File: config.mk
export PLATFORM = ihp-sg13g2
export DESIGN_NAME = decode_stage
export DESIGN_NICKNAME = d
export VERILOG_FILES = /design/src/rtl/decode_stage.sv
export SDC_FILE = /design/constraint.sdc
export NUM_CORES = 1
export LEC_CHECK = 0
export BUFFER_PORTS_ARGS = -buffer_cell sg13g2_buf_2
export CORE_ASPECT_RATIO = 0.7
export CORE_MARGIN = 25
export CORE_UTILIZATION = 30
export DETAILED_ROUTE_END_ITERATION = 8
export PLACE_DENSITY = 0.49
export SETUP_SLACK_MARGIN = 0.05
export SYNTH_ARGS = -nofsm -noshare
export SYNTH_HDL_FRONTEND = slang
export SYNTH_SLANG_ARGS = --single-unit
export TNS_END_PERCENT = 1
File: constraint.sdc
create_clock -name clk -period 1.6 [get_ports clk]
set_input_delay 0.16 -clock clk [delete_from_list [all_inputs] [get_ports clk]]
set_output_delay 0.16 -clock clk [all_outputs]
set_load 0.05 [all_outputs]
File: src/rtl/decode_stage.sv
// rtl/decode_stage.sv - registered RV32I decode stage with a DEPTH-entry output FIFO
// Defining DECODE_STAGE_RV32M_EN decodes the M-extension OP encodings; otherwise they are illegal.
module decode_stage #(
    parameter int DEPTH = 2,
    parameter int PC_W  = 32
) (
    input  logic            clk,
    input  logic            reset,
    input  logic            in_valid,
    output logic            in_ready,
    input  logic [31:0]     in_instr,
    input  logic [PC_W-1:0] in_pc,
    input  logic            flush,
    output logic            out_valid,
    input  logic            out_ready,
    output logic [PC_W-1:0] out_pc,
    output logic [4:0]      out_rd,
    output logic [4:0]      out_rs1,
    output logic [4:0]      out_rs2,
    output logic [31:0]     out_imm,
    output logic [1:0]      result_src,
    output logic            mem_write,
    output logic [2:0]      mem_width,
    output logic [4:0]      alu_control,
    output logic            alu_src,
    output logic [2:0]      immediate_control,
    output logic [2:0]      branch_type,
    output logic            is_branch,
    output logic            jump,
    output logic            pc_target_src,
    output logic            reg_write,
    output logic            illegal
);
    localparam int PTR_W = (DEPTH > 1) ? $clog2(DEPTH) : 1;
    localparam int CNT_W = $clog2(DEPTH) + 1;

    localparam logic [4:0] ALU_ADD = 5'd0,  ALU_SUB  = 5'd1, ALU_SLL = 5'd2, ALU_SLT = 5'd3;
    localparam logic [4:0] ALU_SLTU = 5'd4, ALU_XOR  = 5'd5, ALU_SRL = 5'd6, ALU_SRA = 5'd7;
    localparam logic [4:0] ALU_OR  = 5'd8,  ALU_AND  = 5'd9, ALU_PASSB = 5'd10;

    typedef struct packed {
        logic [PC_W-1:0] pc;
        logic [4:0]      rd;
        logic [4:0]      rs1;
        logic [4:0]      rs2;
        logic [31:0]     imm;
        logic [1:0]      result_src;
        logic            mem_write;
        logic [2:0]      mem_width;
        logic [4:0]      alu_control;
        logic            alu_src;
        logic [2:0]      imm_ctrl;
        logic [2:0]      branch_type;
        logic            is_branch;
        logic            jump;
        logic            pc_target_src;
        logic            reg_write;
        logic            illegal;
    } entry_t;

    entry_t           r_mem [DEPTH];
    logic [PTR_W-1:0] r_head;
    logic [PTR_W-1:0] r_tail;
    logic [CNT_W-1:0] r_count;

    entry_t     w_dec;
    logic       w_legal;
    logic [6:0] w_op;
    logic [2:0] w_f3;
    logic [6:0] w_f7;
    logic       w_push;
    logic       w_pop;

    function automatic logic [4:0] alu_of(input logic [2:0] f3, input logic alt);
        logic [4:0] a;
        a = ALU_ADD;
        case (f3)
            3'd0: a = alt ? ALU_SUB : ALU_ADD;
            3'd1: a = ALU_SLL;
            3'd2: a = ALU_SLT;
            3'd3: a = ALU_SLTU;
            3'd4: a = ALU_XOR;
            3'd5: a = alt ? ALU_SRA : ALU_SRL;
            3'd6: a = ALU_OR;
            3'd7: a = ALU_AND;
            default: a = ALU_ADD;
        endcase
        return a;
    endfunction

    assign w_op = in_instr[6:0];
    assign w_f3 = in_instr[14:12];
    assign w_f7 = in_instr[31:25];

    always_comb begin
        w_dec     = '0;
        w_legal   = 1'b1;
        w_dec.pc  = in_pc;
        w_dec.rd  = in_instr[11:7];
        w_dec.rs1 = in_instr[19:15];
        w_dec.rs2 = in_instr[24:20];
        case (w_op)
            7'b0110111: begin
                w_dec.imm_ctrl = 3'd3; w_dec.alu_control = ALU_PASSB;
                w_dec.alu_src = 1'b1; w_dec.result_src = 2'd3; w_dec.reg_write = 1'b1;
            end
            7'b0010111: begin
                w_dec.imm_ctrl = 3'd3; w_dec.alu_src = 1'b1; w_dec.reg_write = 1'b1;
            end
            7'b1101111: begin
                w_dec.imm_ctrl = 3'd4; w_dec.jump = 1'b1;
                w_dec.result_src = 2'd2; w_dec.reg_write = 1'b1;
            end
            7'b1100111: begin
                w_dec.jump = 1'b1; w_dec.pc_target_src = 1'b1; w_dec.alu_src = 1'b1;
                w_dec.result_src = 2'd2; w_dec.reg_write = 1'b1;
                w_legal = (w_f3 == 3'd0);
            end
            7'b1100011: begin
                w_dec.imm_ctrl = 3'd2; w_dec.alu_control = ALU_SUB;
                w_dec.is_branch = 1'b1; w_dec.branch_type = w_f3;
                w_legal = (w_f3 != 3'd2) && (w_f3 != 3'd3);
            end
            7'b0000011: begin
                w_dec.alu_src = 1'b1; w_dec.result_src = 2'd1; w_dec.reg_write = 1'b1;
                w_dec.mem_width = w_f3;
                w_legal = (w_f3 != 3'd3) && (w_f3 != 3'd6) && (w_f3 != 3'd7);
            end
            7'b0100011: begin
                w_dec.imm_ctrl = 3'd1; w_dec.alu_src = 1'b1; w_dec.mem_write = 1'b1;
                w_dec.mem_width = w_f3;
                w_legal = (w_f3 <= 3'd2);
            end
            7'b0010011: begin
                w_dec.alu_src = 1'b1; w_dec.reg_write = 1'b1;
                w_dec.alu_control = alu_of(w_f3, 1'b0);
                if (w_f3 == 3'd1 && w_f7 != 7'b0000000) w_legal = 1'b0;
                if (w_f3 == 3'd5) begin
                    if (w_f7 == 7'b0100000) w_dec.alu_control = ALU_SRA;
                    else if (w_f7 != 7'b0000000) w_legal = 1'b0;
                end
            end
            7'b0110011: begin
                w_dec.reg_write = 1'b1;
                if (w_f7 == 7'b0000000) begin
                    w_dec.alu_control = alu_of(w_f3, 1'b0);
                end else if (w_f7 == 7'b0100000 && (w_f3 == 3'd0 || w_f3 == 3'd5)) begin
                    w_dec.alu_control = alu_of(w_f3, 1'b1);
                end else if (w_f7 == 7'b0000001) begin
`ifdef DECODE_STAGE_RV32M_EN
                    w_dec.alu_control = {2'b10, w_f3};
`else
                    w_legal = 1'b0;
`endif
                end else begin
                    w_legal = 1'b0;
                end
            end
            default: w_legal = 1'b0;
        endcase
        case (w_dec.imm_ctrl)
            3'd1:    w_dec.imm = {{20{in_instr[31]}}, in_instr[31:25], in_instr[11:7]};
            3'd2:    w_dec.imm = {{19{in_instr[31]}}, in_instr[31], in_instr[7],
                                  in_instr[30:25], in_instr[11:8], 1'b0};
            3'd3:    w_dec.imm = {in_instr[31:12], 12'b0};
            3'd4:    w_dec.imm = {{11{in_instr[31]}}, in_instr[31], in_instr[19:12],
                                  in_instr[20], in_instr[30:21], 1'b0};
            default: w_dec.imm = {{20{in_instr[31]}}, in_instr[31:20]};
        endcase
        // Illegal entries still flow downstream so execute can raise the trap in order.
        if (!w_legal) begin
            w_dec.illegal   = 1'b1;
            w_dec.reg_write = 1'b0;
            w_dec.mem_write = 1'b0;
        end
    end

    assign in_ready  = (r_count != CNT_W'(DEPTH));
    assign out_valid = (r_count != '0);
    assign w_push    = in_valid && in_ready;
    assign w_pop     = out_valid && out_ready;

    always_ff @(posedge clk) begin
        if (!reset) begin
            r_head  <= '0;
            r_tail  <= '0;
            r_count <= '0;
            for (int i = 0; i < DEPTH; i++) r_mem[i] <= '0;
        end else if (flush) begin
            r_head  <= '0;
            r_tail  <= '0;
            r_count <= '0;
        end else begin
            if (w_push) begin
                r_mem[r_tail] <= w_dec;
                r_tail <= (r_tail == PTR_W'(DEPTH - 1)) ? '0 : r_tail + PTR_W'(1);
            end
            if (w_pop) r_head <= (r_head == PTR_W'(DEPTH - 1)) ? '0 : r_head + PTR_W'(1);
            if (w_push && !w_pop) r_count <= r_count + CNT_W'(1);
            else if (w_pop && !w_push) r_count <= r_count - CNT_W'(1);
        end
    end

    assign out_pc            = r_mem[r_head].pc;
    assign out_rd            = r_mem[r_head].rd;
    assign out_rs1           = r_mem[r_head].rs1;
    assign out_rs2           = r_mem[r_head].rs2;
    assign out_imm           = r_mem[r_head].imm;
    assign result_src        = r_mem[r_head].result_src;
    assign mem_write         = r_mem[r_head].mem_write;
    assign mem_width         = r_mem[r_head].mem_width;
    assign alu_control       = r_mem[r_head].alu_control;
    assign alu_src           = r_mem[r_head].alu_src;
    assign immediate_control = r_mem[r_head].imm_ctrl;
    assign branch_type       = r_mem[r_head].branch_type;
    assign is_branch         = r_mem[r_head].is_branch;
    assign jump              = r_mem[r_head].jump;
    assign pc_target_src     = r_mem[r_head].pc_target_src;
    assign reg_write         = r_mem[r_head].reg_write;
    assign illegal           = r_mem[r_head].illegal;
endmodule

; ---- Word level (Yosys, flattened, before mapping)
; Memory sizes are Yosys's and may differ from the RTL's. A register that Yosys moved wholly into a read port is not among the register bits.
; Index checks and enable logic that the tools add are counted.
[word_totals]
register_bits = 4
output_inout_bits = 104
rom_bits = 96
word_cells = 97
inputBits = 69
n_memories = 4
ram_bits = 204
[classes]
reduce_logical = 25
n_addsub = 4
n_bitwise = 1
n_eq_ne = 21
mux = 38
magnitude_cmp = 1
[mem_list]
columns = name, depth, word_bits, rd, rd_ports_with_merged_regs, write_ports, line
row1 = r_mem, 2, 102, 1, 1, 2, 61  ; entry_t r_mem [DEPTH];
row2 = (no name shown), 8, 4, 1, 0, 0, 77  ; case (f3)
row3 = (no name shown), 8, 4, 1, 0, 0, 77
row4 = (no name shown), 8, 4, 1, 0, 0, 77
[ops]
columns = op, n
row1 = 31-bit one-hot mux with 4 select lines, 1
row2 = 102-bit two-way mux, 1
row3 = 102-bit OR reduction, 1
row4 = "7-bit by 6-bit == test with 1-bit output, second input constant", 4
row5 = 1-bit two-way mux, 23
row6 = "7-bit == test, second input constant", 3
row7 = 5-bit two-way mux, 4
row8 = 5-bit one-hot mux with 4 select lines, 1
row9 = "7-bit by 5-bit == test with 1-bit output, second input constant", 2
row10 = 3-bit one-hot mux with 4 select lines, 1
row11 = 1-bit logical AND, 9
row12 = 2-bit OR reduction, 4
row13 = "7-bit by 2-bit == test with 1-bit output, second input constant", 1
row14 = 7-bit logical NOT, 1
row15 = 1-bit one-hot mux with 7 select lines, 1
row16 = 7-bit nonzero test, 1
row17 = 7-bit OR reduction, 1
row18 = "3-bit by 1-bit == test with 1-bit output, second input constant", 2
row19 = "3-bit by 2-bit == test with 1-bit output, second input constant", 2
row20 = "3-bit == test, second input constant", 2
row21 = 2-bit two-way mux, 3
row22 = "3-bit by 2-bit != test with 1-bit output, second input constant", 2
row23 = "3-bit != test, second input constant", 2
row24 = 2-bit one-hot mux with 3 select lines, 1
row25 = 14 further kinds, 17

; ---- Longest topological paths before layout
; Gate-level depths: netlist (run 1).
[logic_depth]
depth_word = 9
ltp_mapped = 9
mapped_depth_nobuf = 5

; ---- Worst setup path after synthesis (run 1)
; OpenSTA, ideal clock, no wires.
[synth_timing]
path_type = reg-to-reg
from = register r_count[0]
to = memory r_mem[0][3] (netlist name)
path_stages_with_launch = 10
n_path_buf = 4
setup_ns = 0.131
arrival_time_ns = 1.077
slack_ns = 0.391
t_required_ns = 1.469
synth_period_minus_slack_ns = 1.209
cell_sequence = dfrbpq_1 nand2b_2 nand4_1 buf_2 nand2b_1 buf_4 buf_8 buf_2 nand3_1 o21ai_1
[synth_rtl]
columns = item, line
row1 = start: declaration, 64  ; logic [CNT_W-1:0] r_count;
row2 = start signal: assignment, 199  ; if (w_push && !w_pop) r_count <= r_count + CNT_W'(1);
row3 = start signal: assignment, 200  ; else if (w_pop && !w_push) r_count <= r_count - CNT_W'(1);
row4 = end: declaration, 61

==> out/qor.yml, run 1 <==
synth_cells: 1049
cts-root-buf: "buf_16"
worstPathArrival_ns: 1.27
worstHoldEndpoint: "r_mem[0][81]"
reg2reg_depth: 8
min_path_cells: 3
htreeDepth: 2
clock_latency_ns: 0.26
cts_tree: "done"
die_y_um: 259
fin_crit_ns: 1.43
drt_wl_total_um: 45200
taps: 0
power_frac_comb: 0.070
drv_slew: 0
crit_path_max_incr_delay_ns: 0.25
start_kind: "flip-flop"
timing.rr.end: "r_mem[1][91]"
p_switching_mw: 2.26
crit_chain: "buf_2 > buf_1 > mux2_1 > buf_2"
hold_path_class: "input port to flip-flop"
dp_hpwl_um: 36500
cts.hold.buffers_added: 0
rsz0062_at_grt: "yes"
initial_core_util: 0.308
pwr-share-clk: 0.362
outcome: "finished clean"
yosysUniqueCellTypes: 39
worstHoldStart: "in_pc[11]"
irDropWorstVdd_v: 0.0153
ys_warn_count: 1
p_seq_frac: 0.568
rows: 54
grt_max_degree: 9
period_share: 0.896
fin_ws_ns: 0.167
r2r-start: "r_count[0]"
drv_fanout: 0
finalSetupTns_ns: 0
fill_cells: 3899
grt_pass1_vias: 9327
die_x_um: 349
clockBufferDepth: 3
setup_violations: 0
place_ws_ns: 0.109
antennaDiodeCount: 0
final_cell_mix: "207 x dfrbpq_1, 207 x tiehi, 200 x nand3_1"
leakage_nw: 2440
vias: 8409
cts_setup_buffers: 0
antenna_left: 0
drt_iter0_drc: 365
cp.required_ns: 1.44
p_sw_frac: 0.177
crit_family: "buffers and inverters"
grt_usage: 0.0649
max_slew_margin: 0.841
ctsResizeCount: 0
power_density_nw_per_um2: 540
io_buffers: 171
via_per_inst: 5.57
ioPinCount: 173
worstMarginPinSlew_ns: 0.398
path_clk_slew_ns: 0.02
whs_ns: 0.102
critical_path_class: "flip-flop to output pin"
cp_slowest_cell: "buf_1"
fmax_mhz: 698
crit_top_cell: "buf_2"
synth-seq-area-share: 0.541
dieArea_um2: 90400
gr-total-overflow: 0
synth_seq_cells: 207
drv_cap: 0
drcViolationCount: 0
intPower_mw: 10.5
hold_viol: 0
netlist_area_um2: 18700
dr.pass1.iters: 4
wire_per_inst_um: 29.9
nets: 1579
cts_inserted_buffers: 31
path_buf_inv: 3
grt_first_pass_wirelength_um: 67600
clock_sinks: 207
antenna_found_initial: 0
area_growth_pct: 25.9
skew_ns: 0.0119
core_um2: 60800
drive_above_1_share: 0.164
r2r_slack_ns: 0.19
setup.worst_path.end_class: "output pin"
gp_congestion: 0.522
syn_avg_cell_area_um2: 17.9
cp_max_fo: 8
how the worst max path moves through the flow:
| stage | start | end | slack, ns | cells after the start |
|---|---|---|---|---|
| floorplan | r_count[0] | r_mem[0][3] | 0.39 | 9 |
| global placement | in_instr[1] | r_mem[1][39] | 0.16 | 6 |
| detailed placement | in_instr[2] | r_mem[0][24] | 0.11 | 7 |
| CTS | flip-flop | out_rs1[2] | 0.09 | 5 |
| global route | r_count[0] | r_mem[1][90] | 0.03 | 8 |
| finish | flip-flop | out_rs2[2] | 0.17 | 4 |
area by class of cell:
class                   count  area [µm²]  area share
multi-input cells         681        7280       0.308
inverters                  58         318      0.0134
clock buffers              33        1500      0.0634
flip-flops and latches    207       10100       0.429
clock inverters             1        5.44    0.000231
repair buffers            323        2860       0.121
tie cells                 208        1510      0.0639
per-layer routing:
metal / wire (µm) / vias up / global-route usage
Metal1: - / 4556 / -
Metal4: 419 / 2 / 0
Metal3: 23200 / 53 / 0.123
Metal2: 21500 / 3798 / 0.137
Metal5: 18 / - / 0
sequential cells by signal, summed over array words and instances (netlist names), named ones only:
register	cells
r_head	1
r_count	2
r_mem	202
r_tail	1
cells in the mapped netlist:
library cell,n,area (µm²)
dfrbpq_1,207,10100
nand3_1,200,1810
o21ai_1,180,1630
mux2_1,114,2070
nand2_1,69,501
inv_1,57,310
buf_1,50,363
buf_2,35,318
a21oi_1,20,181
nor3_1,15,136
nor2_1,13,94.3
buf_8,9,212
buf_4,7,102
or2_1,7,63.5
a21o_1,6,76.2
and2_1,6,54.4
and3_1,6,76.2
nand4_1,6,65.3
a221oi_1,4,58.1
nor4_1,4,43.5
or3_1,4,50.8
a22oi_1,3,32.5
nand2b_1,3,27.2
a21oi_2,2,29.0
and4_1,2,29.0
nand3b_1,2,25.4
nor2b_1,2,18.1
nor3_2,2,32.7
nor4_2,2,43.5
xnor2_1,2,29.0
xor2_1,2,29.0
and4_2,1,16.3
inv_2,1,7.26
nand2_2,1,10.9
nand2b_2,1,14.5
nor2b_2,1,12.7
or4_1,1,14.5
tiehi,1,7.26
tielo,1,7.26
per-stage QoR:
| stage | utilization | cells | power (mW) | area [µm²] |
|---|---|---|---|---|
| after global routing | 0.388 | 1511 | 13.1 | 23600 |
| final | 0.388 | 1511 | 12.7 | 23600 |
| after CTS | 0.388 | 1511 | 12.8 | 23600 |
| after global placement | 0.363 | 1476 | 8.19 | 22100 |
| after floorplan | - | 1255 | 7.88 | 20200 |
| after detailed placement | 0.363 | 1477 | 8.19 | 22100 |
worst register-to-register path, stage delays in order (launching register included):
cell and delay (ns):
dfrbpq_1 0.21, nand2b_2 0.13, nand4_1 0.19, or2_2 0.26
buf_2 0.14, buf_1 0.09, buf_1 0.15, nand3_1 0.08
o21ai_1 0.05
power groups by stage:
stage | clock network [mW] | registers, mW | logic (mW)
floorplan | 0 | 7.28 | 0.599
global placement | 0 | 7.29 | 0.896
detailed placement | 0 | 7.30 | 0.897
CTS | 4.69 | 7.24 | 0.900
global route | 4.87 | 7.24 | 0.984
finish | 4.61 | 7.24 | 0.889
logic make-up (layout without fill, tap and decap cells):
group | after synthesis | after routing | share of synthesized area
DFF | 207 | 207 | 0.541
other | 2 | 208 | 0.000774
xor gates and xnor gates | 4 | 4 | 0.00310
AOI/OAI and AO/OA | 215 | 215 | 0.107
buffers and inverters | 159 | 415 | 0.0700
and+or+nand+nor | 348 | 348 | 0.168
muxes | 114 | 114 | 0.110
(Power assumes the default switching activity.)
==> run 2: changes to the inputs <==
ABC_AREA = 0   (was unset)
CORE_ASPECT_RATIO = 2   (was 0.7)
==> out/qor.yml, run 2 (synthesis results as in run 1) <==
outcome: "finished clean"
start_kind: "flip-flop"
grt_max_degree: 9  # unchanged
antenna_left: 0  # unchanged
cp_max_fo: 8  # unchanged
setup_violations: 0  # unchanged
drv_slew: 0  # unchanged
clock_latency_ns: 0.25  # about the same
antenna_found_initial: 0  # unchanged
vias: 8580  # +2.0%
via_per_inst: 5.67  # +2.0%
skew_ns: 0.00382  # -0.00805 ns
whs_ns: 0.0976  # -0.00424 ns
rows: 93  # +72%
area_growth_pct: 25.5
cp.required_ns: 1.44  # about the same
rsz0062_at_grt: "yes"
dp_cells: 1478  # +0.068%
gp_congestion: 0.535  # +2.4%
period_share: 0.908  # +0.0123
r2r-start: "r_count[0]"
worstPathArrival_ns: 1.29  # +0.02 ns
drt_wl_total_um: 46900  # +3.8%
drcViolationCount: 0  # unchanged
hold_viol: 0  # unchanged
stdcell_count: 1512  # +0.066%
cts_tree: "done"
finalSetupTns_ns: 0  # unchanged
hold_path_class: "input port to flip-flop"
largest_reg_flops: 202  # unchanged
wire_per_inst_um: 31.0  # +3.7%
clockBufferDepth: 3  # unchanged
grt_pass1_vias: 8936  # -4.2%
nets: 1580  # +0.063%
regMostFlops: "r_mem"
cts.hold.buffers_added: 0  # unchanged
reg.largest.list: "r_mem: 202 flops, r_count: 2 flops"
power_density_nw_per_um2: 541  # +0.25%
fin_ws_ns: 0.147  # -0.0198 ns
cts_inserted_buffers: 31  # unchanged
grt_usage: 0.0672  # +0.00228
critPathCapture: "result_src[1]"
busiest_layer: "Metal2"
setup.worst_path.end_class: "output pin"
grtUsagemetal2: 0.178  # +0.0408
total_power_mw: 12.7  # about the same
critical_path_class: "flip-flop to output pin"
initial_core_util: 0.303  # -0.00539
gr-total-overflow: 0  # unchanged
worstMarginPinSlew_ns: 0.420  # +0.0224 ns
use_metal3: 0.0981  # -0.0252
use_metal4: 0.000470  # +0.000470
reg2reg_depth: 9  # +1
max_slew_margin: 0.832  # -0.00892
drt_iter0_drc: 456  # +25%
core_um2: 61900  # +1.8%
dp_hpwl_um: 38400  # +5.1%
r2r_slack_ns: 0.18  # about the same
drive_above_1_share: 0.157  # -0.00738
taps: 0  # unchanged
place_ws_ns: 0.142  # +0.0327 ns
fin_crit_ns: 1.45  # +0.0198 ns
io_buffers: 171  # unchanged
timing.rr.end: "r_mem[1][38]"
clock_sinks: 207  # unchanged
drv_cap: 0  # unchanged
htreeDepth: 2  # unchanged
leakage_nw: 2510  # +2.8%
drv_fanout: 0  # unchanged
antennaDiodeCount: 0  # unchanged
final_cell_mix: "207 x dfrbpq_1, 207 x tiehi, 200 x nand3_1"
cts-root-buf: "buf_16"
die_y_um: 404  # +56%
fmax_mhz: 688  # -1.4%
path_clk_slew_ns: 0.02  # about the same
dr.pass1.iters: 4  # unchanged
dieArea_um2: 91500  # +1.2%
grt_first_pass_wirelength_um: 68600  # +1.5%
min_path_cells: 3  # unchanged
ioPinCount: 173  # unchanged
irDropWorstVdd_v: 0.00939  # -39%
die_x_um: 227  # -35%
## run 2: cell count changes in the layout (fill, tap and decap cells not counted), sizes merged
| cell | previous run | this run |
|---|---|---|
| buf | 356 | 357 |
## run 2: area by class of cell
class | instances | area, µm²
clock buffers | 33 | 1500
clock inverters | 1 | 5.44
fillers | 4010 | 38400
inverters | 58 | 318
multi-input cells | 681 | 7280
flip-flops and latches | 207 | 10100
tie cells | 208 | 1510
repair buffers | 324 | 2780
## run 2: worst min path at each step
stage | from | to
floorplan | r_mem[0][28] | r_mem[0][28]
global placement | r_mem[1][79] | r_mem[1][79]
detailed placement | r_mem[0][42] | r_mem[0][42]
CTS | in_pc[9] | r_mem[0][79]
global route | in_pc[9] | r_mem[0][79]
finish | in_pc[0] | r_mem[0][70]
## run 2: repair_timing
item | 4_1_cts | 5_1_grt
hold endpoints to repair | 0 | 0
gates resized for setup | 0 | 1
endpoints found under the setup margin | 0 | 12
setup buffers | 0 | 0
## run 2: routing by layer
layer	vias up	wire (µm)	share of wire
Metal1	4566	-	-
Metal2	3904	27000	0.58
Metal3	110	19300	0.41
Metal4	0	616	0.013
Metal5	-	0	0
## run 2: report_power, final
part | switching, mW | total [mW] | internal, mW
Clock | 1.60 | 4.60 | 3.00
Combinational | 0.611 | 0.893 | 0.281
Sequential | 0.0442 | 7.24 | 7.19
## run 2: per-stage QoR
stage	area [µm²]	utilization
after CTS	23500	0.380
after global routing	23500	0.380
after global placement	22000	0.356
final	23500	0.380
after floorplan	20200	-
after detailed placement	22000	0.356
## run 2: critical path: stages, from the launching register on
cell and delay [ns]:
dfrbpq_1 0.21, buf_8 0.11, buf_1 0.24, buf_1 0.16, mux2_1 0.17, buf_2 0.14
==> run 3: changes to the inputs <==
CORE_MARGIN = 20   (was 25)
clock period = 1.54 ns   (was 1.6 ns; I/O delays follow)
==> out/qor.yml, run 3 (synthesis results as in run 1) <==
timing.rr.end: "r_mem[0][15]"
period_share: 0.896
drt-metal2-wl_um: 25600  # -5.1%
path_clk_slew_ns: 0.03  # about the same
p_sw_frac: 0.176  # -0.000368
power_frac_comb: 0.071  # about the same
grt_pass1_vias: 9010  # +0.83%
gp_congestion: 0.550  # +2.8%
worstHoldEndpoint: "r_mem[1][91]"
hold_viol: 0  # unchanged
cts_setup_buffers: 0  # unchanged
drv_fanout: 0  # unchanged
path_buf_inv: 3  # -1
cp_max_fo: 6  # -2
initial_core_util: 0.306  # +0.00329
drv_cap: 0  # unchanged
setup.worst_path.end_class: "output pin"
critical_path_class: "flip-flop to output pin"
finalSetupTns_ns: 0  # unchanged
setup_violations: 0  # unchanged
hold_path_class: "input port to flip-flop"
max_slew_margin: 0.833  # +0.000907
r2r-start: "r_count[0]"
placed_area_um2: 22100  # +0.33%
core_um2: 61300  # -1.1%
worstPathArrival_ns: 1.23  # -0.06 ns
drt_wl_total_um: 45900  # -2.1%
vias: 8551  # -0.34%
drt_iter0_drc: 408  # -11%
dieArea_um2: 85300  # -6.8%
ioPinCount: 173  # unchanged
taps: 0  # unchanged
cp_slowest_cell: "mux2_1"
crit_chain: "buf_2 > buf_1 > mux2_1 > buf_2"
die_x_um: 217  # -4.4%
cp.required_ns: 1.39  # -0.05 ns
grt_usage: 0.0711  # +0.00399
start_kind: "flip-flop"
crit_path_max_incr_delay_ns: 0.23  # about the same
cts_tree: "done"
reg.largest.list: "r_mem: 202 flops, r_count: 2 flops"
io_buffers: 171  # unchanged
fin_ws_ns: 0.160  # +0.0129 ns
clock_sinks: 207  # unchanged
drcViolationCount: 0  # unchanged
power_density_nw_per_um2: 558  # +3.2%
regMostFlops: "r_mem"
min_path_cells: 3  # unchanged
htreeDepth: 2  # unchanged
area_growth_pct: 26.4
routed-wl-metal3_um: 18800  # -2.8%
crit_top_cell: "buf_2"
intPower_mw: 10.9  # +4.0%
wl_metal4_um: 1530  # +150%
fmax_mhz: 724
rows: 92  # -1.1%
cts-root-buf: "buf_16"
irDropWorstVdd_v: 0.00768  # -18%
cts_inserted_buffers: 31  # unchanged
total_power_mw: 13.2  # +3.9%
fin_area_um2: 23700  # +0.68%
dp_hpwl_um: 37300  # -2.6%
clock_latency_ns: 0.26  # about the same
p_switching_mw: 2.33  # +3.7%
antenna_left: 0  # unchanged
via_per_inst: 5.65  # -0.40%
reg2reg_depth: 7  # -2
dr.pass1.iters: 4  # unchanged
clockBufferDepth: 3  # unchanged
grt_max_degree: 9  # unchanged
skew_ns: 0.00712  # +0.00331 ns
antennaDiodeCount: 0  # unchanged
largest_reg_flops: 202  # unchanged
worstHoldStart: "in_pc[21]"
drv_slew: 0  # unchanged
worstMarginPinSlew_ns: 0.418  # -0.00227 ns
nets: 1581  # +0.063%
r2r_slack_ns: 0.18  # about the same
fin_crit_ns: 1.38
wire_per_inst_um: 30.3  # -2.2%
leakage_nw: 2470  # -1.6%
rsz0062_at_grt: "yes"
antenna_found_initial: 0  # unchanged
p_seq_frac: 0.568  # about the same
grt_first_pass_wirelength_um: 67800  # -1.1%
gr-total-overflow: 0  # unchanged
fin_util: 0.387  # +0.00674
crit_family: "buffers and inverters"
drive_above_1_share: 0.178  # +0.0210
outcome: "finished clean"
place_ws_ns: 0.0887  # -0.0529 ns
final_cell_mix: "207 x dfrbpq_1, 207 x tiehi, 201 x buf_2"
pwr-share-clk: 0.361  # about the same
die_y_um: 394  # -2.5%
-- run 3: cell count changes in the layout (fill, tap and decap cells not counted), sizes merged --
cell / change
buf: +1
-- run 3: layout make-up --
class / instances / area, µm²
Fill cell: 3909 / 37600
Sequential cell: 207 / 10100
Multi-Input combinational cell: 681 / 7290
Timing Repair Buffer: 325 / 2940
Tie cell: 208 / 1510
Clock buffer: 33 / 1500
Inverter: 58 / 318
Clock inverter: 1 / 5.44
-- run 3: repair_timing --
| item | 4_1_cts | 5_1_grt |
|---|---|---|
| resized for setup | 1 | 32 |
| endpoints found under the setup margin | 18 | 143 |
| hold buffers | 0 | 0 |
| cloned | 0 | 0 |
| pin swaps | 0 | 1 |
-- run 3: through the flow --
| step | std cells | hold WS (ns) |
|---|---|---|
| after floorplan | 1255 | 0.266 |
| after global placement | 1479 | 0.275 |
| after detailed placement | 1479 | 0.279 |
| after CTS | 1513 | 0.0500 |
| after global routing | 1513 | 0.0472 |
| final | 1513 | 0.0944 |
-- run 3: tightest hold or removal path, stage by stage --
cell and delay, ns:
buf_2 0.06, inv_1 0.04, o21ai_1 0.06
-- run 3: worst max-delay path by stage --
stage               startpoint            to  slack (ns)  cells after the start
global route         flip-flop    out_imm[3]        0.04                      4
detailed placement  r_count[0]  r_mem[0][63]        0.09                      8
finish               flip-flop     reg_write        0.16                      4
floorplan           r_count[0]   r_mem[0][3]        0.33                      9
CTS                  flip-flop    out_pc[16]        0.02                      5
global placement    r_count[0]  r_mem[1][41]        0.15                      8
-- run 3: per-layer routing --
metal | vias up | share of wire | global-route usage
Metal5 | - | 0 | 0
Metal4 | 0 | 0.033 | 0.00238
Metal3 | 144 | 0.41 | 0.103
Metal2 | 3851 | 0.56 | 0.189
Metal1 | 4556 | - | -
-- run 3: power by group through the flow --
stage	combinational (mW)	sequential, mW	clock (mW)
after CTS	0.942	7.52	4.85
final	0.936	7.52	4.77
after global placement	0.939	7.58	0
after floorplan	0.622	7.56	0
after detailed placement	0.938	7.58	0
after global routing	1.03	7.53	5.05
